==> src/rtl/instruction_emitter.sv <==
// Packs field-level instructions into 64-bit words and writes them to
// instruction memory at consecutive addresses through a small FIFO.
module instruction_emitter #(
   parameter int ADDR_W     = 16,
   parameter int CNT_W      = 16,
   parameter int FIFO_DEPTH = 4
) (
   input  logic              clk,
   input  logic              reset,
   input  logic              start,
   input  logic [ADDR_W-1:0] base_addr,
   input  logic [CNT_W-1:0]  length,
   input  logic              in_valid,
   output logic              in_ready,
   input  logic [7:0]        in_opcode,
   input  logic [3:0]        in_reg_op,
   input  logic [5:0]        in_op1,
   input  logic [5:0]        in_op2,
   input  logic [5:0]        in_dest,
   input  logic [5:0]        in_predicate,
   output logic              mem_we,
   output logic [ADDR_W-1:0] mem_addr,
   output logic [63:0]       mem_wdata,
   input  logic              mem_ready,
   output logic              busy,
   output logic              done,
   output logic              addr_wrap
);

   localparam int PTR_W = (FIFO_DEPTH > 1) ? $clog2(FIFO_DEPTH) : 1;
   localparam logic [PTR_W:0] FULL_CNT = (PTR_W + 1)'(FIFO_DEPTH);

   typedef enum logic [1:0] {
      IDLE,
      LOAD,
      DRAIN,
      DONE
   } state_t;

   state_t state;
   state_t state_nxt;

   logic [CNT_W-1:0] len_q;
   logic [CNT_W-1:0] accepted;
   logic [CNT_W-1:0] written;

   logic [63:0]      fifo_mem [FIFO_DEPTH];
   logic [PTR_W-1:0] wr_ptr;
   logic [PTR_W-1:0] rd_ptr;
   logic [PTR_W:0]   count;

   logic        fifo_full;
   logic        fifo_empty;
   logic        push;
   logic        pop;
   logic        start_ok;
   logic [63:0] word;

   assign word = {in_opcode, in_reg_op, in_op1, in_op2, in_dest,
                  28'b0, in_predicate};

   assign fifo_full  = (count == FULL_CNT);
   assign fifo_empty = (count == '0);

   // in_ready depends only on registered state, never on mem_ready
   assign in_ready = (state == LOAD) && !fifo_full && (accepted < len_q);
   assign push     = in_valid && in_ready;
   assign mem_we   = !fifo_empty;
   assign pop      = mem_we && mem_ready;
   assign start_ok = (state == IDLE) && start;

   assign mem_wdata = mem_we ? fifo_mem[rd_ptr] : '0;
   assign busy      = (state != IDLE);
   assign done      = (state == DONE);

   always_ff @(posedge clk) begin
      if (reset) state <= IDLE;
      else       state <= state_nxt;
   end

   always_comb begin
      state_nxt = state;
      unique case (state)
         IDLE: begin
            if (start) state_nxt = (length == '0) ? DONE : LOAD;
         end
         LOAD: begin
            if (accepted == len_q) state_nxt = DRAIN;
         end
         DRAIN: begin
            if (written == len_q) state_nxt = DONE;
         end
         DONE:    state_nxt = IDLE;
         default: state_nxt = IDLE;
      endcase
   end

   always_ff @(posedge clk) begin
      if (push) fifo_mem[wr_ptr] <= word;
   end

   always_ff @(posedge clk) begin
      if (reset) begin
         wr_ptr    <= '0;
         rd_ptr    <= '0;
         count     <= '0;
         accepted  <= '0;
         written   <= '0;
         len_q     <= '0;
         mem_addr  <= '0;
         addr_wrap <= 1'b0;
      end else if (start_ok) begin
         len_q     <= length;
         accepted  <= '0;
         written   <= '0;
         mem_addr  <= base_addr;
         addr_wrap <= 1'b0;
      end else begin
         if (push) begin
            accepted <= accepted + 1'b1;
            wr_ptr   <= wr_ptr + 1'b1;
         end
         if (pop) begin
            written  <= written + 1'b1;
            rd_ptr   <= rd_ptr + 1'b1;
            mem_addr <= mem_addr + 1'b1;
            if (&mem_addr) addr_wrap <= 1'b1;
         end
         unique case ({push, pop})
            2'b10:   count <= count + 1'b1;
            2'b01:   count <= count - 1'b1;
            default: count <= count;
         endcase
      end
   end

endmodule

==> config.mk <==
export PLATFORM = ihp-sg13g2
export DESIGN_NAME = instruction_emitter
export DESIGN_NICKNAME = d
export VERILOG_FILES = /design/src/rtl/instruction_emitter.sv
export SDC_FILE = /design/constraint.sdc
export NUM_CORES = 1
export LEC_CHECK = 0
export BUFFER_PORTS_ARGS = -buffer_cell sg13g2_buf_4
export CAP_MARGIN = 20
export CORE_ASPECT_RATIO = 1.75
export CORE_MARGIN = 20
export CORE_UTILIZATION = 46
export CTS_CLUSTER_SIZE = 4
export DETAILED_ROUTE_END_ITERATION = 12
export PLACE_DENSITY = 0.68
export SLEW_MARGIN = 10
export SYNTH_ARGS = -nofsm -noshare
export SYNTH_HDL_FRONTEND = slang
export SYNTH_SLANG_ARGS = --single-unit
==> constraint.sdc <==
create_clock -name clk -period 3.9 [get_ports clk]
set_input_delay 0.585 -clock clk [delete_from_list [all_inputs] [get_ports clk]]
set_output_delay 0.585 -clock clk [all_outputs]
set_load 0.05 [all_outputs]
==> ihp-sg13g2_excerpts/config.mk <==
# From ihp-sg13g2/config.mk (excerpt)
# The design's config.mk overrides what is set with ?=.
export DONT_USE_CELLS += \
sg13g2_lgcp_1 \
sg13g2_sighold \
sg13g2_slgcp_1 \
sg13g2_dfrbp_2
export CORE_MARGIN ?= 17.5
export PLACE_DENSITY ?= 0.65
export MIN_ROUTING_LAYER    ?= Metal2
export MAX_ROUTING_LAYER    ?= Metal5
==> ihp-sg13g2_excerpts/tech.lef <==
# From ihp-sg13g2/lef/sg13g2_tech.lef (excerpt)
LAYER Metal1
  TYPE ROUTING ;
  DIRECTION HORIZONTAL ;
  PITCH 0.42 ;
  WIDTH 0.16 ;
END Metal1
LAYER Metal2
  TYPE ROUTING ;
  DIRECTION VERTICAL ;
  PITCH 0.48 ;
  WIDTH 0.20 ;
END Metal2
LAYER Metal3
  TYPE ROUTING ;
  DIRECTION HORIZONTAL ;
  PITCH 0.42 ;
  WIDTH 0.20 ;
END Metal3
LAYER Metal4
  TYPE ROUTING ;
  DIRECTION VERTICAL ;
  PITCH 0.48 ;
  WIDTH 0.20 ;
END Metal4
LAYER Metal5
  TYPE ROUTING ;
  DIRECTION HORIZONTAL ;
  PITCH 0.42 ;
  WIDTH 0.20 ;
END Metal5
# From ihp-sg13g2/lef/sg13g2_stdcell.lef (excerpt)
SITE CoreSite
  CLASS CORE ;
  SIZE 0.48 BY 3.78 ;
END CoreSite
==> ihp-sg13g2_excerpts/setRC.tcl <==
# From ihp-sg13g2/setRC.tcl (excerpt)
# Resistance in kohm and capacitance in pF, per um of wire. Final timing uses extracted values instead.
set_layer_rc -layer Metal2 -resistance 2.53519E-03 -capacitance 1.69121E-04
set_layer_rc -layer Metal3 -resistance 1.54329E-03 -capacitance 1.82832E-04
set_layer_rc -layer Metal4 -resistance 6.31424E-04 -capacitance 1.66454E-04
set_layer_rc -layer Metal5 -resistance 6.84051E-04 -capacitance 8.57431E-05
set_wire_rc -signal -resistance 2.07259E-03 -capacitance 1.73072E-04
set_wire_rc -clock -resistance 2.48603E-03 -capacitance 1.44812E-04
==> ihp-sg13g2_excerpts/cells.lib <==
/* Excerpt of the cell library that the flow read, with its values unchanged. It holds, for a
   selection of cell families, the type with the most total area after synthesis of the first run.
   It also covers part of the worst setup path after synthesis of the first run. Some of that path's
   arcs have their delay table, in full. Where several tables fit an arc's edges, the slowest sets
   its delay; tables that set no delay on this path are left out. Other cells, attributes and tables
   are omitted. */
/* ihp-sg13g2/lib/sg13g2_stdcell_typ_1p20V_25C.lib */
library (sg13g2_stdcell_typ_1p20V_25C) {
  delay_model : table_lookup;
  capacitive_load_unit (1,pf);
  leakage_power_unit : "1pW";
  time_unit : "1ns";
  voltage_unit : "1V";
  nom_temperature : 25;
  nom_voltage : 1.2;
  operating_conditions (sg13g2_stdcell_typ_1p20V_25C) {
    process : 1;
    temperature : 25;
    voltage : 1.2;
  }
  lu_table_template (TIMING_DELAY_7x7ds1) {
    variable_1 : input_net_transition;
    variable_2 : total_output_net_capacitance;
  }
  cell (sg13g2_and2_1) {
    area : 9.072;
    pin (X) {
      direction : "output";
      function : "(A*B)";
      timing () {
        related_pin : "B";
        timing_sense : positive_unate;
        timing_type : combinational;
        cell_fall (TIMING_DELAY_7x7ds1) {
          index_1 ("0.0186, 0.0966, 0.174, 0.3294, 0.6408, 1.263, 2.5074");
          index_2 ("0.001, 0.0234, 0.039, 0.0648, 0.108, 0.18, 0.3");
          values ( \
            "0.0614448, 0.117965, 0.153018, 0.210706, 0.306659, 0.466508, 0.732921", \
            "0.0973659, 0.155017, 0.190214, 0.247848, 0.344, 0.503835, 0.770086", \
            "0.120862, 0.179861, 0.215178, 0.272913, 0.36892, 0.528953, 0.795142", \
            "0.154212, 0.216689, 0.252002, 0.309939, 0.406068, 0.566132, 0.832455", \
            "0.199945, 0.269128, 0.304506, 0.362277, 0.458214, 0.618285, 0.88465", \
            "0.256306, 0.336777, 0.373573, 0.431159, 0.526749, 0.68673, 0.952606", \
            "0.325908, 0.424188, 0.463893, 0.524454, 0.62005, 0.77953, 1.04597" \
          );
        }
      }
    }
    pin (A) {
      direction : "input";
      capacitance : 0.00254256;
      rise_capacitance : 0.00254437;
      fall_capacitance : 0.00254074;
    }
    pin (B) {
      direction : "input";
      capacitance : 0.00253612;
      rise_capacitance : 0.0025895;
      fall_capacitance : 0.00248274;
    }
  }
  cell (sg13g2_dfrbpq_1) {
    area : 48.9888;
    cell_leakage_power : 510.516;
    pin (Q) {
      direction : "output";
      function : "IQ";
    }
    pin (CLK) {
      direction : "input";
      capacitance : 0.00276968;
      rise_capacitance : 0.00296935;
      fall_capacitance : 0.00253673;
    }
    pin (D) {
      direction : "input";
      capacitance : 0.00141962;
      rise_capacitance : 0.00140953;
      fall_capacitance : 0.00142972;
    }
    pin (RESET_B) {
      direction : "input";
      capacitance : 0.00508666;
      rise_capacitance : 0.00509659;
      fall_capacitance : 0.00507838;
    }
    ff (IQ,IQN) {
      clear : "RESET_B'";
      clocked_on : "CLK";
      next_state : "D";
    }
  }
  cell (sg13g2_mux2_1) {
    area : 18.144;
    cell_leakage_power : 246.339;
    pin (X) {
      direction : "output";
      function : "(!S*A0)+(S*A1)";
    }
    pin (A0) {
      direction : "input";
      capacitance : 0.00278055;
      rise_capacitance : 0.00282301;
      fall_capacitance : 0.00273808;
    }
    pin (A1) {
      direction : "input";
      capacitance : 0.00288461;
      rise_capacitance : 0.0029269;
      fall_capacitance : 0.00284232;
    }
    pin (S) {
      direction : "input";
      capacitance : 0.00505031;
      rise_capacitance : 0.00509659;
      fall_capacitance : 0.00500403;
    }
  }
  cell (sg13g2_mux4_1) {
    area : 38.1024;
    pin (X) {
      direction : "output";
      function : "(A0*(!S0*!S1))+(A1*(S0*!S1))+(A2*(!S0*S1))+(A3*(S0*S1))";
      timing () {
        related_pin : "S0";
        timing_sense : negative_unate;
        timing_type : combinational;
        when : "(A2 * !A3 * S1)";
        cell_fall (TIMING_DELAY_7x7ds1) {
          index_1 ("0.0186, 0.0966, 0.174, 0.3294, 0.6408, 1.263, 2.5074");
          index_2 ("0.001, 0.0234, 0.039, 0.0648, 0.108, 0.18, 0.3");
          values ( \
            "0.194835, 0.275779, 0.316005, 0.376246, 0.473544, 0.633285, 0.898353", \
            "0.234428, 0.315231, 0.355565, 0.416041, 0.513167, 0.672991, 0.938279", \
            "0.259685, 0.3404, 0.380296, 0.440952, 0.538142, 0.697789, 0.963171", \
            "0.296848, 0.377372, 0.417106, 0.477745, 0.574825, 0.734406, 0.999884", \
            "0.352369, 0.433161, 0.472763, 0.533236, 0.630368, 0.789764, 1.05485", \
            "0.432988, 0.514317, 0.554269, 0.61458, 0.711835, 0.871289, 1.13639", \
            "0.545097, 0.628162, 0.66899, 0.729649, 0.827378, 0.987331, 1.25271" \
          );
        }
      }
    }
    pin (A0) {
      direction : "input";
      capacitance : 0.0027824;
      rise_capacitance : 0.00282588;
      fall_capacitance : 0.00273892;
    }
    pin (A1) {
      direction : "input";
      capacitance : 0.00275974;
      rise_capacitance : 0.00280055;
      fall_capacitance : 0.00271894;
    }
    pin (A2) {
      direction : "input";
      capacitance : 0.00278105;
      rise_capacitance : 0.0028228;
      fall_capacitance : 0.0027393;
    }
    pin (A3) {
      direction : "input";
      capacitance : 0.00284281;
      rise_capacitance : 0.00288339;
      fall_capacitance : 0.00280222;
    }
    pin (S0) {
      direction : "input";
      capacitance : 0.00824878;
      rise_capacitance : 0.00983066;
      fall_capacitance : 0.0066669;
    }
    pin (S1) {
      direction : "input";
      capacitance : 0.00501805;
      rise_capacitance : 0.0050733;
      fall_capacitance : 0.0049628;
    }
  }
  cell (sg13g2_nor2_1) {
    area : 7.2576;
    cell_leakage_power : 82.9235;
    pin (Y) {
      direction : "output";
      function : "!(A+B)";
    }
    pin (A) {
      direction : "input";
      capacitance : 0.00304068;
      rise_capacitance : 0.00301218;
      fall_capacitance : 0.00306918;
    }
    pin (B) {
      direction : "input";
      capacitance : 0.00291906;
      rise_capacitance : 0.00299277;
      fall_capacitance : 0.00284534;
    }
  }
  cell (sg13g2_xnor2_1) {
    area : 14.5152;
    cell_leakage_power : 194.767;
    pin (Y) {
      direction : "output";
      function : "!(A^B)";
    }
    pin (A) {
      direction : "input";
      capacitance : 0.00562179;
      rise_capacitance : 0.00565498;
      fall_capacitance : 0.0055886;
    }
    pin (B) {
      direction : "input";
      capacitance : 0.00508831;
      rise_capacitance : 0.00510961;
      fall_capacitance : 0.00506701;
    }
  }
}
# Word level (Yosys, flattened, before mapping)
# Memories as Yosys holds them, arrays and structs flattened. A register that Yosys moved wholly into a read port is not among the register bits.
# Index checks and enable logic that the tools add are counted.
# op_classes
n_addsub	7
order_cmp	1
n_eq_ne	11
mux	13
bitwise_logic	1
n_reduce_logical	19
# ops
op	count
$mux W64	1
$add A16 B1 Y16 const B	3
$eq A16 B16 Y1	2
$mux W16	2
$reduce_and A17 Y1	1
$logic_not A16 Y1	1
$lt A16 B16 Y1	1
$mux W2	6
$pmux W2 S4	1
$eq A2 B2 Y1 const B	3
$pmux W3 S2	1
$reduce_and A2 Y1	3
$reduce_bool A2 Y1	3
$logic_and A1 B1 Y1	5
$add A2 B1 Y2 const B	2
$eq A2 B1 Y1 const B	2
$ne A2 B2 Y1 const B	2
$add A3 B1 Y3 const B	1
$eq A3 B3 Y1 const B	1
$logic_not A3 Y1	1
$reduce_and A3 Y1	1
$sub A3 B1 Y3 const B	1
$logic_not A1 Y1	2
$logic_not A2 Y1	1
other kinds (4)	5
# totals
regBits	74
ram_bits	144
input_bits	73
output_inout_bits	85
mem_count	1
# memory_table
memory	words	word_bits	rd	rd_clocked_by_memory_dff	write_ports	line	source
fifo_mem	4	36	1	1	1	47	logic [63:0] fifo_mem [FIFO_DEPTH];

# Longest topological paths before layout
# Gate-level depths: netlist of the first run.
# logic_depth
ltp_word	8
depth_mapped	13

# Worst setup path before layout of the first run
# No wires, ideal clock.
# synth_path
kind	register -> output
start	register with a tool-made name
end	output mem_wdata[34]
t_arrival_ns	1.292
required_ns	3.315
slack_ns	2.023
path_stages_with_launch	5
path_cell_list	dfrbpq_1 buf_1 buf_1 mux4_1 and2_1
# synth_rtl
element	line	source
end: declaration	23	output logic [63:0] mem_wdata,

# Worst setup path after layout of the first run
# layout_path
start	register accepted[14]
end	output in_ready
# layout_between
elab_chain_len	2
# layout_rtl
element	line	source
start: declaration	44	logic [CNT_W-1:0] accepted;
start signal: assignment	120	accepted <= accepted + 1'b1;
$lt A16 B16 Y1	66	assign in_ready = (state == LOAD) && !fifo_full && (accepted < len_q);
$logic_and A1 B1 Y1	66	
end: declaration	14	output logic in_ready,
# No other way between the ends.

# The excerpt's cells in the synthesized netlist of the first run
# synth_cell_usage
lib_cell	count	area_um2
dfrbpq_1	220	10777.5
mux2_1	151	2739.7
mux4_1	36	1371.7
xnor2_1	54	783.8
nor2_1	75	544.3
and2_1	51	462.7
other types (28)	335	3385.6
all cells	922	20065.4

# Worst setup path after synthesis of the first run, arc by arc
# No wires, ideal clock.
# synth_path_start
kind	register -> output
launch_clock_arrival_ns	0.0000
# synth_path_arcs
lib_cell	arc	edge_in_out	input_transition_ns	fanout	load_cap_pF	arc_delay_ns	out_arrival_ns
dfrbpq_1	CLK -> Q	rise -> rise	0.0000	1	0.0023	0.1511	0.1511
buf_1	A -> X	rise -> rise	0.0221	9	0.0659	0.2353	0.3864
buf_1	A -> X	rise -> rise	0.2751	10	0.0983	0.3999	0.7863
mux4_1	S0 -> X	rise -> fall	0.4065	1	0.0025	0.3159	1.1022
and2_1	B -> X	fall -> fall	0.0450	1	0.0500	0.1902	1.2925
# synth_capture
t_arrival_ns	1.2925
required_ns	3.3150
slack_ns	2.0225

==> results of run 1 <==
-- metal layers --
layer,vias up,GRT usage (%),routed length (um)
Metal5,-,0,0
Metal4,0,0.399,923
Metal3,97,11.2,14800
Metal2,3208,21.4,21100
Metal1,3950,-,-
-- worst max path at each step --
stage,end,cells after the start,startpoint
floorplan,mem_wdata[34],4,flop
detailed placement,fifo_mem[2][26],11,accepted[5]
finish,in_ready,8,accepted[14]
global route,in_ready,8,accepted[14]
global placement,fifo_mem[3][6],10,accepted[14]
CTS,in_ready,8,accepted[14]
-- sequential cells by signal, indices dropped and copies added, names as in the netlist, named ones only --
name / flops
accepted: 16
addr_wrap: 1
count: 3
fifo_mem: 144
len_q: 16
mem_addr: 16
rd_ptr: 2
state: 2
wr_ptr: 2
written: 16
-- power by group through the flow --
| stage | registers (W) | logic [W] | clock network, W |
|---|---|---|---|
| after global routing | 0.00383 | 0.00130 | 0.00321 |
| after global placement | 0.00381 | 0.00120 | 0 |
| final | 0.00380 | 0.00120 | 0.00308 |
| after floorplan | 0.00379 | 0.000880 | 0 |
| after detailed placement | 0.00382 | 0.00121 | 0 |
| after CTS | 0.00380 | 0.00122 | 0.00311 |
-- cells in the final DEF (no fill, tap or decap), drive strengths merged --
cell type / n
a21o: 1
nand3b: 3
nand3: 13
nor2b: 10
tiehi: 220
a22oi: 2
inv: 20
xnor2: 54
mux2: 151
and2: 51
xor2: 17
nor3: 20
mux4: 36
or3: 2
a221oi: 2
o21ai: 14
nor2: 75
buf: 253
and3: 2
tielo: 28
nor4: 13
and4: 7
a21oi: 33
nand2: 51
or2: 1
dfrbpq: 220
nand2b: 13
nand4: 14
-- through the flow --
stage | worst slack (ns) | cells | hold slack, ns | util [%]
after floorplan | 2.02 | 1168 | 0.270 | -
final | 1.22 | 1326 | 0.301 | 60.2
after global placement | 1.48 | 1261 | 0.281 | 53.8
after detailed placement | 1.39 | 1261 | 0.302 | 53.8
after global routing | 0.951 | 1326 | 0.319 | 60.2
after CTS | 1.20 | 1326 | 0.308 | 60.2
-- logic make-up (layout without fill, tap and decap cells) --
group	after synthesis	in the layout	synth area share [%]
AOI/OAI and AO/OA	52	52	2.44
xor gates and xnor gates	71	71	5.14
buffers and inverters	115	273	6.09
DFF	220	220	53.7
muxes	187	187	20.5
other	2	248	0.0723
and+or+nand+nor	275	275	12.1
-- critical path: cells and delay by family, from the launching register on --
family	cells	cell delay (ns)
compound gates	1	0.38
xor+xnor	1	0.11
buf+inv	3	0.48
flops	1	0.22
simple gates	3	0.56
-- cell type report --
cell class | count | area share (%)
sequential | 220 | 41.8
multi-input combinational | 585 | 31.2
clock buffer | 65 | 10.7
timing repair buffer | 188 | 8.92
tie | 248 | 6.98
inverter | 20 | 0.422
==> out/summary.txt, run 1 <==
status = finished, final reports clean
Initial Util = 46.8%
Clock Sinks = 220
Iter 0 DRT Violations = 295
critical path, cell by cell = xnor2_1 -> nand4_1 -> nor4_2 -> nand3b_1 -> o21ai_1 -> buf_1 -> inv_1 -> buf_4
Crit-path slowest cell = o21ai_1
WHS Path Cells = 2
DR vias/cell = 5.47
Main synth FF type = dfrbpq_1
post-DP HPWL = 28.8 mm
# fillers = 2099
Synth-to-Final Area Change = 28.5%
post-synth top area share = 53.7%
CTS clk-pin slew, worst paths = 0.02 ns
worst-path fanout max = 8
Hold Path End = addr_wrap
leakage = 1260 nW
Tmin final = 2.68 ns
reg2reg end = fifo_mem[2][34]
RSZ-0062 raised after global routing = false
IO buf count = 129
fin crit share = 68.6%
synth unique cells = 34
Flop pwr share = 47.0%
Die Area = 62600 um^2
syn_area_per_cell = 21.8 um^2
critical path type = reg -> out
max-fanout violation count = 0
fin nets = 1400
top-count cell post-synth = dfrbpq_1
core area = 42800 um^2
worst-case reg-to-reg path depth = 11
CTS H-tree lvls = 3
Setup TNS Final = 0 ns
CP peak stage delay = 0.38 ns
synth top area cells = dfrbpq_1 (54%), mux2_1 (14%), mux4_1 (6.8%)
Tap Count = 0
clock root cell = buf_8
R2R Path Start = accepted[14]
CTS Buf Count = 64
Worst setup EP type = output port
Psw = 0.00158 W
Setup Buffers After CTS = 0
DR pass1 iterations = 4
total power = 0.00807 W
Worst Hold Launch = addr_wrap
CTS tree = built
Site Rows = 72
Avg WL per Cell = 27.8 um
largest net degree at the start of global routing = 9
worst-skew pair later-pin latency = 0.33 ns
Sw Ratio = 19.6%
Slew Limit Headroom = 82.4%
fin area = 25800 um^2
buffer depth of the longest clock path = 3
vias after detailed routing = 7255
Max Slew Vio Count = 0
register area = 10800 um^2
Multi-input gate area = 8050 um^2
Seq/Total Area, Yosys = 53.7%
VDD IR-drop max = 8.03 mV
first-pass GRT wire length = 56.8 mm
GPL Wtd Cong = 0.542
crit start category = flop
CP Data Arrival Time = 2.09 ns
Final setup violation count = 0
register-to-register setup slack = 1.43 ns
share of post-route cells with drive strength above 1 = 15.0%
cell taking the most area after synthesis = dfrbpq_1
Hold Path Class = reg -> reg
Fin. Hold Viols = 0
internal power = 0.00649 W
placed inst area = 23000 um^2
max frequency = 0.374 GHz
power share of the combinational group = 14.8%
Synth Instances = 922
Fin Clk Skew = 0.0104 ns
max cap viols = 0
I/O pins = 158
GRT Residual Overflow = 0
worst slew pin tran = 0.441 ns
Power Density = 313 nW/um^2
vias in the first global route = 7955
Total GRT Usage = 7.94%
die width = 198 um
clock network fraction of total power = 38.2%
most frequent cells after synthesis = dfrbpq_1 (220), mux2_1 (151), nor2_1 (75)
residual DRC count = 0
Resized Gates After CTS = 0
initial antenna violation count = 0
antenna cell count = 0
WP data required = 3.31 ns
Yosys reg bits = 220
hold buffer count at cts = 0
area of the mapped netlist = 20100 um^2
Detailed Route WL = 36.9 mm
Synth Warn # = 1
Die Height = 316 um
Post-DRT Antenna Nets = 0
Note: power is estimated with default switching activity, not from simulation.
==> run 2, diff against run 1 <==
--- a/config.mk
+++ b/config.mk
@@ -5,6 +5,7 @@
 export SDC_FILE = /design/constraint.sdc
 export NUM_CORES = 1
 export LEC_CHECK = 0
+export ABC_AREA = 1
 export BUFFER_PORTS_ARGS = -buffer_cell sg13g2_buf_4
 export CAP_MARGIN = 20
 export CORE_ASPECT_RATIO = 1.75
@@ -12,7 +13,7 @@
 export CORE_UTILIZATION = 46
 export CTS_CLUSTER_SIZE = 4
 export DETAILED_ROUTE_END_ITERATION = 12
-export PLACE_DENSITY = 0.68
+export PLACE_DENSITY = 0.71
 export SLEW_MARGIN = 10
 export SYNTH_ARGS = -nofsm -noshare
 export SYNTH_HDL_FRONTEND = slang
==> constraint.sdc (replaced) <==
create_clock -name clk -period 2.2 [get_ports clk]
set_input_delay 0.33 -clock clk [delete_from_list [all_inputs] [get_ports clk]]
set_output_delay 0.33 -clock clk [all_outputs]
set_load 0.05 [all_outputs]
==> run 2 against run 1 <==
Net effect:
- non-clock buffer count is 77 higher
- design area rose by 4.0%
- sequential power rose by 76%
- wire length grew 15%
- critical path type unchanged
- clock skew shrank 0.0012 ns
- hold slack got worse by 0.15 ns
- critical path depth is 2 lower
==> out/summary.txt, run 2 <==
Final WS setup = 0.256 ns (-0.967 ns)
buffer depth of the longest clock path = 3 (unchanged)
Slew Limit Headroom = 86.8% (+4.4 points)
post-DP HPWL = 33.2 mm (+16%)
post-synth top area share = 53.5% (-0.20 points)
Power Density = 538 nW/um^2 (+72%)
Fin. Hold Viols = 0 (unchanged)
Main synth FF type = dfrbpq_1
synth unique cells = 31 (-8.8%)
Detailed Route WL = 42.5 mm (+15%)
residual DRC count = 0 (unchanged)
clock root cell = buf_8
total power = 0.0144 W (+79%)
Hold Path Class = in -> reg
CTS tree = built
Die Area = 62800 um^2 (+0.32%)
I/O pins = 158 (unchanged)
Reg with most FFs = fifo_mem
fin crit share = 88.4%
commonest cells after routing, fill and taps aside = dfrbpq_1 (220), tiehi (220), o21ai_1 (214)
Synth Instances = 1353 (+47%)
max-fanout violation count = 0 (unchanged)
Avg WL per Cell = 23.3 um (-16%)
Synth Warn # = 1 (unchanged)
CP Data Arrival Time = 1.61 ns (-0.48 ns)
Fin Clk Skew = 0.00923 ns (-0.00117 ns)
Seq/Total Area, Yosys = 53.5% (-0.20 points)
largest family of logic cells by synthesized area = simple AND/OR/NAND/NOR gates
syn_area_per_cell = 14.9 um^2 (-32%)
worst-case reg-to-reg path depth = 13 (+2)
RSZ-0062 raised after global routing = false
max reg flops = 144 (unchanged)
vias after detailed routing = 10100 (+39%)
top-count cell post-synth = dfrbpq_1
crit start category = flop
Final setup violation count = 0 (unchanged)
Tmin final = 1.94 ns
Setup WS pre-CTS = 0.0116 ns (-1.38 ns)
Worst Hold Launch = reset
compound-gate portion of the synthesized area = 16.4% (+14 points)
leakage = 1190 nW (-5.9%)
Hold Path End = state[0]
Die Height = 317 um (+0.17%)
initial antenna violation count = 0 (unchanged)
xor/xnor share of the synthesized area = 1.08% (-4.1 points)
IO buf count = 129 (unchanged)
simple-gate share of the synthesized area = 20.9% (+8.8 points)
status = finished, final reports clean
WP data required = 1.87 ns (-1.44 ns)
Initial Util = 46.9% (about the same)
share of post-route cells with drive strength above 1 = 12.3% (-2.7 points)
die width = 198 um (+0.15%)
Max Slew Vio Count = 0 (unchanged)
Iter 0 DRT Violations = 607 (+110%)
GRT Residual Overflow = 0 (unchanged)
Yosys reg bits = 220 (unchanged)
first-pass GRT wire length = 65.6 mm (+15%)
DR vias/cell = 5.54 (+1.3%)
area of the mapped netlist = 20100 um^2 (+0.38%)
max frequency = 0.514 GHz
Post-Route Utilization = 62.4% (+2.2 points)
max cap viols = 0 (unchanged)
synth top area cells = dfrbpq_1 (54%), o21ai_1 (9.6%), nand2_1 (7.6%)
vias in the first global route = 9769 (+23%)
Tap Count = 0 (unchanged)
worst-path fanout max = 8 (unchanged)
CTS H-tree lvls = 3 (unchanged)
Worst setup EP type = output port
CTS Buf Count = 64 (unchanged)
mux cell area share after synthesis = 0% (-20 points)
largest net degree at the start of global routing = 9 (unchanged)
Total GRT Usage = 8.91% (+0.97 points)
most frequent cells after synthesis = dfrbpq_1 (220), o21ai_1 (214), nand2_1 (211)
cell taking the most area after synthesis = dfrbpq_1
WHS Path Cells = 2 (unchanged)
Setup TNS Final = 0 ns (unchanged)
Post-DRT Antenna Nets = 0 (unchanged)
critical path type = reg -> out
core area = 43000 um^2 (+0.30%)
GPL Wtd Cong = 0.530 (-2.4%)
antenna cell count = 0 (unchanged)
R2R Path Start = state[1]
VDD IR-drop max = 15.7 mV (+95%)
DR pass1 iterations = 4 (unchanged)
worst slew pin tran = 0.331 ns (-0.110 ns)
register-to-register setup slack = 0.26 ns (-1.17 ns)
worst-skew pair later-pin latency = 0.33 ns (about the same)
Site Rows = 72 (unchanged)
Synth-to-Final Area Change = 33.1%
CTS clk-pin slew, worst paths = 0.02 ns (about the same)
Clock Sinks = 220 (unchanged)
hold slack = 0.147 ns (-0.154 ns)
reg2reg end = fifo_mem[2][18]
fin nets = 1898 (+36%)
## run 2: changes by cell type in the layout (fill, tap and decap cells not counted), moves of 25 or more
cell      delta
nor3_1      +25
and2_1      -46
nand3_1     +41
xnor2_1     -45
nand2_1    +160
mux4_1      -36
o21ai_1    +200
mux2_1     -151
nand2b_1    +71
a21oi_1     +83
buf_1       +62
inv_1      +125
## run 2: report_power, final
part           switching (W)  internal, W  total, W
sequential          0.000273      0.00643   0.00670
clock                0.00152      0.00396   0.00548
combinational        0.00136     0.000881   0.00224
## run 2: area by class of cell
type | instances | area [um^2]
flip-flops and latches | 220 | 10800
fillers | 2230 | 16200
repair buffers | 265 | 2960
tie cells | 248 | 1800
inverters | 146 | 800
clock buffers | 65 | 2750
multi-input cells | 880 | 7730
## run 2: layer usage
layer | global-route usage (%) | up-vias | wire [um]
Metal3 | 11.8 | 320 | 16000
Metal2 | 24.7 | 4486 | 24300
Metal5 | 0 | - | 0
Metal4 | 0.500 | 0 | 2190
Metal1 | - | 5303 | -
## run 2: timing repair
| item | 4_1_cts | 5_1_grt |
|---|---|---|
| hold buffers | 0 | 0 |
| setup endpoints to repair | 3 | 60 |
| setup buffers | 2 | 3 |
| gates resized for setup | 0 | 2 |
| pin swaps | 0 | 1 |
## run 2: cells by family (layout without fill, tap and decap cells)
group,after synthesis,count (layout)
and+or+nand+nor,510,510
AOI/OAI and AO/OA,355,355
buffers and inverters,251,476
DFF,220,220
xor gates and xnor gates,15,15
other,2,248
## run 2: worst max path at each step
stage,startpoint,end,slack (ns),depth (start not counted)
floorplan,mem_addr[0],addr_wrap,0.56,9
global placement,state[1],fifo_mem[1][18],0.20,13
detailed placement,state[1],fifo_mem[1][2],0.01,15
CTS,count[2],mem_wdata[1],0.02,6
global route,state[1],fifo_mem[2][24],0.03,13
finish,count[2],mem_wdata[1],0.26,6
## run 2: worst max-delay path, cell delays in order (launching register included)
cell and delay (ns):
dfrbpq_1 0.21, nor3_2 0.23, buf_1 0.24, buf_1 0.19, buf_1 0.20, a21oi_1 0.10, buf_4 0.13
## run 2: stage by stage
step | cells | cell area [um^2]
finish | 1824 | 26800
floorplan | 1599 | 21900
global route | 1824 | 26800
detailed placement | 1754 | 24000
CTS | 1821 | 26800
global placement | 1753 | 24000
==> run 3, diff against run 2 <==
--- a/config.mk
+++ b/config.mk
@@ -8,12 +8,14 @@
 export ABC_AREA = 1
 export BUFFER_PORTS_ARGS = -buffer_cell sg13g2_buf_4
 export CAP_MARGIN = 20
+export CELL_PAD_IN_SITES_DETAIL_PLACEMENT = 1
+export CELL_PAD_IN_SITES_GLOBAL_PLACEMENT = 2
 export CORE_ASPECT_RATIO = 1.75
 export CORE_MARGIN = 20
-export CORE_UTILIZATION = 46
+export CORE_UTILIZATION = 34
 export CTS_CLUSTER_SIZE = 4
 export DETAILED_ROUTE_END_ITERATION = 12
-export PLACE_DENSITY = 0.71
+export PLACE_DENSITY = 0.79
 export SLEW_MARGIN = 10
 export SYNTH_ARGS = -nofsm -noshare
 export SYNTH_HDL_FRONTEND = slang
==> run 3 against run 2 <==
Net effect:
- sequential share of layout area decreased by 0.28 points
- hold slack improved by 0.091 ns
- global-route usage shrank 1.2 points
- clock power up 7.5%
- utilization shrank 16 points
- die area is 29% higher
- non-clock buffer count shrank 8
- largest cell class unchanged
- critical endpoint is now fifo_mem[3][26]
- first-iteration DRC count shrank 24%
==> out/summary.txt, run 3 (synthesized netlist as in run 2, its figures left out) <==
DR vias/cell = 5.34 (-3.6%)
Detailed Route WL = 46.9 mm (+10%)
buffer depth of the longest clock path = 3 (unchanged)
power share of the combinational group = 15.3% (-0.2 points)
max frequency = 0.521 GHz (+1.3%)
WP data required = 2.34 ns (+0.47 ns)
share of post-route cells with drive strength above 1 = 13.3% (+0.94 points)
most used cell, CP = nand2_1
Tap Count = 0 (unchanged)
Post-Route Utilization = 46.4% (-16 points)
Crit-path slowest cell = dfrbpq_1
status = finished, final reports clean
Metal3 Wirelength = 18.2 mm (+14%)
max layer used = Metal4
IO buf count = 129 (unchanged)
post-DP HPWL = 37.2 mm (+12%)
Reg with most FFs = fifo_mem
Slew Limit Headroom = 84.0% (-2.8 points)
Power Density = 550 nW/um^2 (+2.2%)
fin nets = 1890 (-0.42%)
Initial Util = 34.6% (-12 points)
die width = 224 um (+13%)
commonest cells after routing, fill and taps aside = dfrbpq_1 (220), tiehi (220), o21ai_1 (214)
Avg WL per Cell = 25.8 um (+11%)
Final WS setup = 0.281 ns (+0.0249 ns)
leakage = 1960 nW (+65%)
CTS Buf Count = 64 (unchanged)
Final setup violation count = 0 (unchanged)
max cap viols = 0 (unchanged)
initial antenna violation count = 0 (unchanged)
CP Data Arrival Time = 2.06 ns (+0.45 ns)
vias in the first global route = 10300 (+5.1%)
worst slew pin tran = 0.401 ns (+0.0696 ns)
Setup TNS Final = 0 ns (unchanged)
largest net degree at the start of global routing = 9 (unchanged)
Total GRT Usage = 7.69% (-1.2 points)
hold buffer count at cts = 0 (unchanged)
CTS tree = built
Fin. Hold Viols = 0 (unchanged)
critical path, cell by cell = xnor2_1 -> nand2_1 -> nor2b_1 -> nand2_1 -> nor3_1 -> nand2_1 -> nand3_1 -> nor2b_1 -> nand2_1 -> buf_1 -> buf_1 -> buf_1 -> nand2_1 -> o21ai_1
max reg flops = 144 (unchanged)
total power = 0.0149 W (+3.0%)
Synth-to-Final Area Change = 34.1%
critical path type = reg -> reg
Max Slew Vio Count = 0 (unchanged)
CTS clk-pin slew, worst paths = 0.02 ns (about the same)
# fillers = 4062 (+82%)
core area = 58200 um^2 (+35%)
fin crit share = 87.2% (-1.1 points)
antenna cell count = 0 (unchanged)
Die Height = 362 um (+14%)
wire length on Metal4 = 407 um (-81%)
crit start category = flop
Sw Ratio = 22.0% (+0.12 points)
GPL Wtd Cong = 0.537 (+1.4%)
Tmin final = 1.92 ns (-0.0249 ns)
vias after detailed routing = 9699 (-4.1%)
Psw = 0.00327 W (+3.5%)
worst-skew pair later-pin latency = 0.28 ns (-0.05 ns)
clock network fraction of total power = 39.6% (+1.6 points)
CP peak stage delay = 0.22 ns (-0.02 ns)
RSZ-0062 raised after global routing = false
DR pass1 iterations = 4 (unchanged)
max-fanout violation count = 0 (unchanged)
Flop pwr share = 45.1% (-1.4 points)
Worst setup EP type = flop
Fin Clk Skew = 0.00905 ns (-0.000183 ns)
Metal2 wire length = 28.3 mm (+16%)
residual DRC count = 0 (unchanged)
Clock Sinks = 220 (unchanged)
Setup WS pre-CTS = -0.0000173 ns (-0.0116 ns)
Die Area = 81100 um^2 (+29%)
first-pass GRT wire length = 72.3 mm (+10%)
Post-DRT Antenna Nets = 0 (unchanged)
I/O pins = 158 (unchanged)
clock root cell = buf_16
worst-path fanout max = 7 (-1)
register-to-register setup slack = 0.28 ns (+0.02 ns)
CTS H-tree lvls = 3 (unchanged)
Iter 0 DRT Violations = 464 (-24%)
VDD IR-drop max = 11.1 mV (-29%)
internal power = 0.0116 W (+2.8%)
Site Rows = 84 (+17%)
Hold Path Class = in -> reg
GRT Residual Overflow = 0 (unchanged)
## run 3: changes by cell type in the layout (fill, tap and decap cells not counted)
cell / before / now
nor2_2: 4 / 5
nand2_1: 211 / 210
nor2b_2: 1 / 0
buf_16: 56 / 65
buf_1: 121 / 98
nor2b_1: 11 / 12
nand2_2: 1 / 2
buf_2: 9 / 22
buf_8: 13 / 5
nor2_1: 71 / 70
buf_4: 131 / 132
## run 3: metal layers
layer,track usage [%],up-vias
Metal2,21.3,4348
Metal4,0,0
Metal5,0,-
Metal3,10.7,62
Metal1,-,5289
## run 3: metrics by stage
| stage | std cells | hold WS [ns] | cell area, um^2 |
|---|---|---|---|
| 6_report | 1816 | 0.238 | 27000 |
| 3_5_place_dp | 1749 | 0.279 | 24000 |
| 5_1_grt | 1816 | 0.211 | 27000 |
| 2_1_floorplan | 1599 | 0.266 | 21900 |
| 3_3_place_gp | 1748 | 0.275 | 24000 |
| 4_1_cts | 1814 | 0.211 | 27000 |
## run 3: final cells by class
| cell class | instances | area [um^2] | area share [%] |
|---|---|---|---|
| Tie cell | 248 | 1800 | 6.66 |
| Multi-Input combinational cell | 880 | 7740 | 28.6 |
| Inverter | 146 | 800 | 2.96 |
| Sequential cell | 220 | 10800 | 39.9 |
| Clock buffer | 65 | 2950 | 10.9 |
| Timing Repair Buffer | 257 | 2940 | 10.9 |
## run 3: timing repair
item / CTS / global route
pin swaps: 0 / 2
setup buffers: 0 / 2
gates resized for setup: 1 / 3
setup endpoints to repair: 1 / 26
## run 3: worst paths after layout
| kind | start | end | cells after the start |
|---|---|---|---|
| setup / recovery | accepted[14] | fifo_mem[3][26] | 14 |
| hold / removal | length[8] | len_q[8] | 3 |
| setup reg to reg | accepted[14] | fifo_mem[3][26] | 14 |
| hold reg to reg | fifo_mem[1][30] | fifo_mem[1][30] | 2 |
## run 3: power by group through the flow
stage / clock [W] / sequential [W] / combinational, W
global placement: 0 / 0.00672 / 0.00224
finish: 0.00589 / 0.00670 / 0.00227
global route: 0.00613 / 0.00676 / 0.00253
floorplan: 0 / 0.00672 / 0.00148
detailed placement: 0 / 0.00674 / 0.00228
CTS: 0.00594 / 0.00670 / 0.00230
## run 3: worst max-delay path: cells and delay by family (launching register included)
family / cells / cell delay (ns)
simple gates: 9 / 0.92
buf+inv: 3 / 0.47
flops: 1 / 0.22
xor+xnor: 1 / 0.12
compound gates: 1 / 0.05
